`src/rtl/spi_pkg.sv`:
```
`default_nettype none
// ============================================================================
//  Module      : spi_pkg
//  Description : Shared types, mode encodings and helpers for the SPI
//                peripheral engine.
//  Revision    : 1.0 - initial release
// ============================================================================
package spi_pkg;

    // Engine control states
    typedef enum logic [1:0] {
        IDLE    = 2'd0,
        LOAD    = 2'd1,
        SHIFT   = 2'd2,
        WAIT_CS = 2'd3
    } state_t;

    // SPI mode encodings: {CPOL, CPHA}
    localparam logic [1:0] MODE0 = 2'd0;
    localparam logic [1:0] MODE1 = 2'd1;
    localparam logic [1:0] MODE2 = 2'd2;
    localparam logic [1:0] MODE3 = 2'd3;

    // Modes 0 and 3 sample mosi on the rising sclk edge, modes 1 and 2 on falling
    function automatic logic sample_on_rise(input logic [1:0] spi_mode);
        return (spi_mode == MODE0) || (spi_mode == MODE3);
    endfunction

endpackage
`default_nettype wire

```
`src/rtl/spi_sync_edge.sv`:
```
`default_nettype none
// ============================================================================
//  Module      : spi_sync_edge
//  Description : Multi-flop synchroniser for an asynchronous pin, followed by
//                one extra register used to produce rise/fall pulses.
//  Revision    : 1.0 - initial release
// ============================================================================
module spi_sync_edge #(
    parameter int   SYNC_STAGES = 2,
    parameter logic RST_VAL     = 1'b0
) (
    input  logic clk,
    input  logic rst_n,
    input  logic din,
    output logic dout,
    output logic rise,
    output logic fall
);

    logic [SYNC_STAGES-1:0] r_sync;
    logic                   r_prev;

    // Synchroniser chain plus the delayed copy for edge detection
    always_ff @(posedge clk) begin
        if (!rst_n) begin
            r_sync <= {SYNC_STAGES{RST_VAL}};
            r_prev <= RST_VAL;
        end else begin
            r_sync <= {r_sync[SYNC_STAGES-2:0], din};
            r_prev <= r_sync[SYNC_STAGES-1];
        end
    end

    assign dout = r_sync[SYNC_STAGES-1];
    assign rise = dout & ~r_prev;
    assign fall = ~dout & r_prev;

endmodule
`default_nettype wire

```
`src/rtl/spi_peri_sync.sv`:
```
`default_nettype none
// ============================================================================
//  Module      : spi_peri_sync
//  Description : SPI peripheral engine oversampling sclk/cs/mosi on the system
//                clock. All four modes, MSB/LSB first, full-duplex, multiple
//                words per frame, valid/ready handshakes on rx and tx.
//  Revision    : 1.0 - initial release
// ============================================================================
module spi_peri_sync
    import spi_pkg::*;
#(
    parameter int DATA_W      = 8,
    parameter int SYNC_STAGES = 2,
    parameter bit LSB_FIRST   = 1'b0
) (
    input  logic              clk,
    input  logic              rst_n,
    input  logic [1:0]        mode,
    input  logic              sclk,
    input  logic              cs,
    input  logic              mosi,
    output logic              miso,
    output logic              miso_oe,
    input  logic [DATA_W-1:0] tx_data,
    input  logic              tx_valid,
    output logic              tx_ready,
    output logic [DATA_W-1:0] rx_data,
    output logic              rx_valid,
    input  logic              rx_ready,
    output logic              rx_overrun,
    output logic              tx_underrun,
    output logic              busy
);

    localparam int              CNT_W    = $clog2(DATA_W);
    localparam logic [CNT_W-1:0] LAST_BIT = CNT_W'(DATA_W - 1);

    state_t              r_state;
    state_t              w_state_nxt;

    logic                w_cs_lvl;
    logic                w_cs_rise;
    logic                w_cs_fall;
    logic                w_sclk_lvl;
    logic                w_sclk_rise;
    logic                w_sclk_fall;
    logic [SYNC_STAGES-1:0] r_mosi_sync;
    logic                w_mosi;

    logic [1:0]          r_mode;
    logic [CNT_W-1:0]    r_cnt;
    logic [DATA_W-1:0]   r_rx_shift;
    logic [DATA_W-1:0]   r_tx_shift;
    logic [DATA_W-1:0]   r_tx_buf;
    logic                r_tx_full;
    logic                r_reload_pend;
    logic                r_first_hold;
    logic                r_word_done;
    logic [DATA_W-1:0]   r_rx_data;
    logic                r_rx_valid;
    logic                r_rx_overrun;
    logic                r_tx_underrun;
    logic                r_miso;

    logic                w_sclk_edge;
    logic                w_active;
    logic                w_sample;
    logic                w_shift;
    logic                w_reload;
    logic                w_consume;
    logic                w_tx_accept;
    logic [DATA_W-1:0]   w_rx_next;
    logic [DATA_W-1:0]   w_tx_adv;
    logic [DATA_W-1:0]   w_load_word;
    logic                w_tx_bit;

    // cs idles at 0 out of reset so a frame already in progress is never
    // mistaken for a fresh falling edge; IDLE then parks in WAIT_CS.
    spi_sync_edge #(
        .SYNC_STAGES (SYNC_STAGES),
        .RST_VAL     (1'b0)
    ) u_cs_sync (
        .clk   (clk),
        .rst_n (rst_n),
        .din   (cs),
        .dout  (w_cs_lvl),
        .rise  (w_cs_rise),
        .fall  (w_cs_fall)
    );

    spi_sync_edge #(
        .SYNC_STAGES (SYNC_STAGES),
        .RST_VAL     (1'b0)
    ) u_sclk_sync (
        .clk   (clk),
        .rst_n (rst_n),
        .din   (sclk),
        .dout  (w_sclk_lvl),
        .rise  (w_sclk_rise),
        .fall  (w_sclk_fall)
    );

    // mosi synchroniser, same depth as sclk so data and edge stay aligned
    always_ff @(posedge clk) begin
        if (!rst_n) begin
            r_mosi_sync <= '0;
        end else begin
            r_mosi_sync <= {r_mosi_sync[SYNC_STAGES-2:0], mosi};
        end
    end
    assign w_mosi = r_mosi_sync[SYNC_STAGES-1];

    // An edge is a sample edge when the new sclk level matches the sampling polarity
    assign w_sclk_edge = w_sclk_rise | w_sclk_fall;
    assign w_active    = (r_state == SHIFT) && !w_cs_rise;
    assign w_sample    = w_active && w_sclk_edge && (w_sclk_lvl == sample_on_rise(r_mode));
    assign w_shift     = w_active && w_sclk_edge && (w_sclk_lvl != sample_on_rise(r_mode));
    assign w_reload    = w_shift && r_reload_pend;
    assign w_consume   = (r_state == LOAD) || w_reload;
    assign w_tx_accept = tx_valid && !r_tx_full;

    assign w_rx_next   = LSB_FIRST ? {w_mosi, r_rx_shift[DATA_W-1:1]}
                                   : {r_rx_shift[DATA_W-2:0], w_mosi};
    assign w_tx_adv    = LSB_FIRST ? {1'b0, r_tx_shift[DATA_W-1:1]}
                                   : {r_tx_shift[DATA_W-2:0], 1'b0};
    assign w_tx_bit    = LSB_FIRST ? r_tx_shift[0] : r_tx_shift[DATA_W-1];
    assign w_load_word = r_tx_full ? r_tx_buf : '0;

    // State register
    always_ff @(posedge clk) begin
        if (!rst_n) begin
            r_state <= IDLE;
        end else begin
            r_state <= w_state_nxt;
        end
    end

    // Next-state logic; cs deassertion returns to IDLE from anywhere
    always_comb begin
        w_state_nxt = r_state;
        case (r_state)
            IDLE: begin
                if (w_cs_fall) begin
                    w_state_nxt = LOAD;
                end else if (!w_cs_lvl) begin
                    w_state_nxt = WAIT_CS;
                end
            end
            LOAD:    w_state_nxt = SHIFT;
            SHIFT:   w_state_nxt = SHIFT;
            WAIT_CS: w_state_nxt = WAIT_CS;
            default: w_state_nxt = IDLE;
        endcase
        if (w_cs_rise) begin
            w_state_nxt = IDLE;
        end
    end

    // Mode is captured only at frame start
    always_ff @(posedge clk) begin
        if (!rst_n) begin
            r_mode <= MODE0;
        end else if (r_state == LOAD) begin
            r_mode <= mode;
        end
    end

    // Tx holding buffer: write from fabric, drain into the shift register
    always_ff @(posedge clk) begin
        if (!rst_n) begin
            r_tx_buf      <= '0;
            r_tx_full     <= 1'b0;
            r_tx_underrun <= 1'b0;
        end else begin
            if (w_tx_accept) begin
                r_tx_buf  <= tx_data;
                r_tx_full <= 1'b1;
            end else if (w_consume) begin
                r_tx_full <= 1'b0;
            end
            r_tx_underrun <= w_consume && !r_tx_full;
        end
    end

    // Bit counter and shift registers for both directions
    always_ff @(posedge clk) begin
        if (!rst_n) begin
            r_cnt         <= '0;
            r_rx_shift    <= '0;
            r_tx_shift    <= '0;
            r_reload_pend <= 1'b0;
            r_first_hold  <= 1'b0;
            r_word_done   <= 1'b0;
        end else begin
            r_word_done <= w_sample && (r_cnt == LAST_BIT);
            if (r_state == LOAD) begin
                r_tx_shift    <= w_load_word;
                r_cnt         <= '0;
                r_reload_pend <= 1'b0;
                // CPHA=1: the first leading edge only presents the already-loaded bit
                r_first_hold  <= mode[0];
            end else if (w_active) begin
                if (w_sample) begin
                    r_rx_shift <= w_rx_next;
                    if (r_cnt == LAST_BIT) begin
                        r_cnt         <= '0;
                        r_reload_pend <= 1'b1;
                    end else begin
                        r_cnt <= r_cnt + 1'b1;
                    end
                end
                if (w_shift) begin
                    if (r_reload_pend) begin
                        r_tx_shift    <= w_load_word;
                        r_reload_pend <= 1'b0;
                        r_first_hold  <= 1'b0;
                    end else if (r_first_hold) begin
                        r_first_hold <= 1'b0;
                    end else begin
                        r_tx_shift <= w_tx_adv;
                    end
                end
            end else begin
                r_cnt         <= '0;
                r_tx_shift    <= '0;
                r_reload_pend <= 1'b0;
                r_first_hold  <= 1'b0;
            end
        end
    end

    // Rx output register with overrun detection and ready/valid handshake
    always_ff @(posedge clk) begin
        if (!rst_n) begin
            r_rx_data    <= '0;
            r_rx_valid   <= 1'b0;
            r_rx_overrun <= 1'b0;
        end else begin
            r_rx_overrun <= 1'b0;
            if (r_word_done) begin
                if (r_rx_valid && !rx_ready) begin
                    r_rx_overrun <= 1'b1;
                end else begin
                    r_rx_data  <= r_rx_shift;
                    r_rx_valid <= 1'b1;
                end
            end else if (r_rx_valid && rx_ready) begin
                r_rx_valid <= 1'b0;
            end
        end
    end

    // Registered miso, forced low outside an active frame
    always_ff @(posedge clk) begin
        if (!rst_n) begin
            r_miso <= 1'b0;
        end else begin
            r_miso <= (r_state == SHIFT) ? w_tx_bit : 1'b0;
        end
    end

    assign miso        = r_miso;
    assign miso_oe     = (r_state == LOAD) || (r_state == SHIFT);
    assign busy        = (r_state == LOAD) || (r_state == SHIFT);
    assign tx_ready    = !r_tx_full;
    assign rx_data     = r_rx_data;
    assign rx_valid    = r_rx_valid;
    assign rx_overrun  = r_rx_overrun;
    assign tx_underrun = r_tx_underrun;

endmodule
`default_nettype wire

```
`config.mk`:
```
export PLATFORM = ihp-sg13g2
export DESIGN_NAME = spi_peri_sync
export DESIGN_NICKNAME = d
export VERILOG_FILES = /design/src/rtl/spi_pkg.sv /design/src/rtl/spi_sync_edge.sv /design/src/rtl/spi_peri_sync.sv
export SDC_FILE = /design/constraint.sdc
export NUM_CORES = 1
export LEC_CHECK = 0
export BUFFER_PORTS_ARGS = -buffer_cell sg13g2_buf_2
export CORE_MARGIN = 22
export CORE_UTILIZATION = 35
export DETAILED_ROUTE_END_ITERATION = 7
export GPL_TIMING_DRIVEN = 0
export PLACE_DENSITY = 0.58
export SLEW_MARGIN = 20
export SYNTH_ARGS = -nofsm -noshare
export SYNTH_HDL_FRONTEND = slang
export SYNTH_SLANG_ARGS = --single-unit
```
`constraint.sdc`:
```
create_clock -name clk -period 2 [get_ports clk]
set_input_delay 0.3 -clock clk [delete_from_list [all_inputs] [get_ports clk]]
set_output_delay 0.3 -clock clk [all_outputs]
set_load 0.005 [all_outputs]
```
==> results.cfg <==
[run_status]
outcome = completed

[layout]
fillers = 822
synthToLayoutAreaGrowth_pct = 19.0
drive_gt1_share_pct = 13.4
utilization_pct = 42.5
instances_no_fill = 357
nNetsFinal = 375
diodes = 0

[sta]
rsz0062_at_grt = no
fin_skew_ns = 0.00386
setup_violations = 0
worstMarginPinSlew_ns = 0.393
min_period_over_period_pct = 70.1
relSlewSlack_pct = 84.3
drv_fanout = 0
period_minus_slack_ns = 1.40
hold_viol = 0
timing.final.ws_setup_ns = 0.598
fmax_mhz = 713
fin_setup_tns_ns = 0
fin_hold_ws_ns = 0.207
maxSlewViolCount = 0

[routing]
wl_metal3_microns = 3550
wirelength_metal2_microns = 4110
wl_microns = 7750
vias = 1856
dr_wl_metal4_microns = 89
drc = 0
dr.pass1.iters = 4
drt-initial-drc-count = 67
via_per_inst = 5.20
wl_per_cell_microns = 21.7
ant_nets = 0

[die]
pin_count = 32
die_x_microns = 159
start_util_pct = 35.7
rows = 30
nWellTaps = 0
core_area_sq_um = 13100
dieHeight_microns = 159
dieArea_sq_um = 25400

[grt]
antenna_found_initial = 0
grt_pass1_wl_microns = 12400
grtUsageTotal_pct = 4.41
overflow = 0
grt_max_degree = 9
grt_pass1_vias = 1992

[synthesis]
syn_area_sq_um = 4660
syn_inst = 251
synth_cell_types = 25
synth_area_per_cell_sq_um = 18.6
yosys.area.top_type_share_pct = 57.8
ys_seq_elements = 55
synth_most_common_cell = dfrbpq_1
ys_top_cells_by_area = dfrbpq_1, mux2_1, and2_1
yosysTopAreaCell = dfrbpq_1
synth_warnings = 1
synth_ff_type = dfrbpq_1
synth_top_cells_by_count = dfrbpq_1, and2_1, a21oi_1
ys_seq_area_share_pct = 57.8

[setup_path]
critPathSlowestCell = dfrbpq_1
path_cells = nand2b_1 > buf_4 > nor2_2 > buf_1 > and2_1 > buf_8 > buf_1 > mux2_1
worst_r2r_path_depth = 8
cp-end-kind = flip-flop
path_depth = 8
arrival_ns = 1.53
cp_top_family = buffers and inverters
worst_setup_path_start_kind = flip-flop
reg2reg_slack_ns = 0.60
cpPeakStageDelay_ns = 0.22
cp_num_buf_inv = 4
cp_max_fo = 8
cp_data_required_time_ns = 2.12
critPathKind = reg -> reg
cpMostUsedCell = buf_1

[clock_tree]
postCtsSetupBuffers = 0
cts_made_buffers = 9
cts-root-buf = buf_4
cts.sinks = 55
clockBufferDepth = 2
holdBufCountCts = 0
htreeDepth = 3
cts_tree = done
clk_pin_slew_ns = 0.05
clk_latency_ns = 0.24
cts.repair.resized = 0

[pwr]
leakagePower_nw = 487
p_per_area_nw_per_um2 = 372
ir_drop_uv = 2670

[place]
dp_cells = 347
pre_cts_slack_ns = 0.498
port_buffers = 30
gp_congestion = 0.487
hpwlAfterDp_microns = 5980

[min_path]
hold_depth = 2
holdCritPathClass = in -> reg

[run]
drv_cap = 0
## worst paths after layout
kind | start | endpoint
max | r_state[0]$_SDFFE_PP0P_ | r_rx_shift[4]$_SDFFE_PN0P_
min | cs | u_cs_sync.r_sync[0]$_SDFF_PN0_
max reg2reg | r_state[0]$_SDFFE_PP0P_ | r_rx_shift[4]$_SDFFE_PN0P_
min reg2reg | u_cs_sync.r_sync[0]$_SDFF_PN0_ | u_cs_sync.r_sync[1]$_SDFF_PN0_
## state kept, by name, indices dropped and copies added (netlist names)
| register | cells |
|---|---|
| r_rx_shift | 8 |
| r_tx_buf | 8 |
| r_tx_shift | 8 |
| rx_data | 8 |
| r_cnt | 3 |
| r_mode | 2 |
| r_mosi_sync | 2 |
| r_state | 2 |
| u_cs_sync.r_sync | 2 |
| u_sclk_sync.r_sync | 2 |
| miso | 1 |
| r_first_hold | 1 |
| r_reload_pend | 1 |
| r_tx_full | 1 |
| r_word_done | 1 |
| rx_overrun | 1 |
| rx_valid | 1 |
| tx_underrun | 1 |
| u_cs_sync.r_prev | 1 |
| u_sclk_sync.r_prev | 1 |
## area by class of cell
| type | count | area [sq um] | share of cell area (%) |
|---|---|---|---|
| Timing Repair Buffer | 42 | 359 | 6.47 |
| Multi-Input combinational cell | 166 | 1740 | 31.4 |
| Buffer | 14 | 138 | 2.48 |
| Clock inverter | 1 | 5.44 | 0.0980 |
| Clock buffer | 9 | 131 | 2.35 |
| Sequential cell | 55 | 2690 | 48.5 |
| Inverter | 15 | 81.6 | 1.47 |
| Tie cell | 55 | 399 | 7.19 |
## where the power goes
group,total [mW],internal [mW],switching (mW)
logic,0.137,0.0570,0.0795
registers,1.54,1.52,0.0125
clock network,0.394,0.167,0.226
total,2.07,1.75,0.318
## worst reg2reg max path: stages, from the launching register on
cell	delay, ns
dfrbpq_1	0.22
nand2b_1	0.10
buf_4	0.11
nor2_2	0.07
buf_1	0.16
and2_1	0.14
buf_8	0.08
buf_1	0.20
mux2_1	0.21
## logic make-up after synthesis
group	after synthesis	synth area share, %
simple gates	96	18.8
flops	55	57.8
compound gates	48	10.2
buf+inv	29	4.71
mux	20	7.78
xor+xnor	2	0.622
other cells	1	0.156
## cells in the final DEF, fill, tap and decap left out, drive strengths merged
master  count
nor4        2
mux2       20
xnor2       1
nor2b       8
o21ai      19
tiehi      55
dfrbpq     55
nand4       3
nor3        5
nor2        8
and3        5
nand3       7
inv        16
a21oi      21
nand2b     14
a221oi      7
a22oi       1
and2       26
buf        65
nand2      18
xor2        1
## per-stage QoR
| stage | cell area (sq um) | power, mW |
|---|---|---|
| final | 5550 | 2.07 |
| after global routing | 5550 | 2.14 |
| after CTS | 5550 | 2.09 |
| after detailed placement | 5420 | 1.69 |
| after global placement | 5330 | 1.69 |
| after floorplan | 5060 | 1.65 |
## layer usage
layer	GRT usage (%)	up-vias	share of wire, %
Metal1	-	1054	-
Metal2	11.2	783	53
Metal4	0	0	1.1
Metal5	0	-	0
Metal3	6.98	19	46
Power figures use the tool's default switching activity.
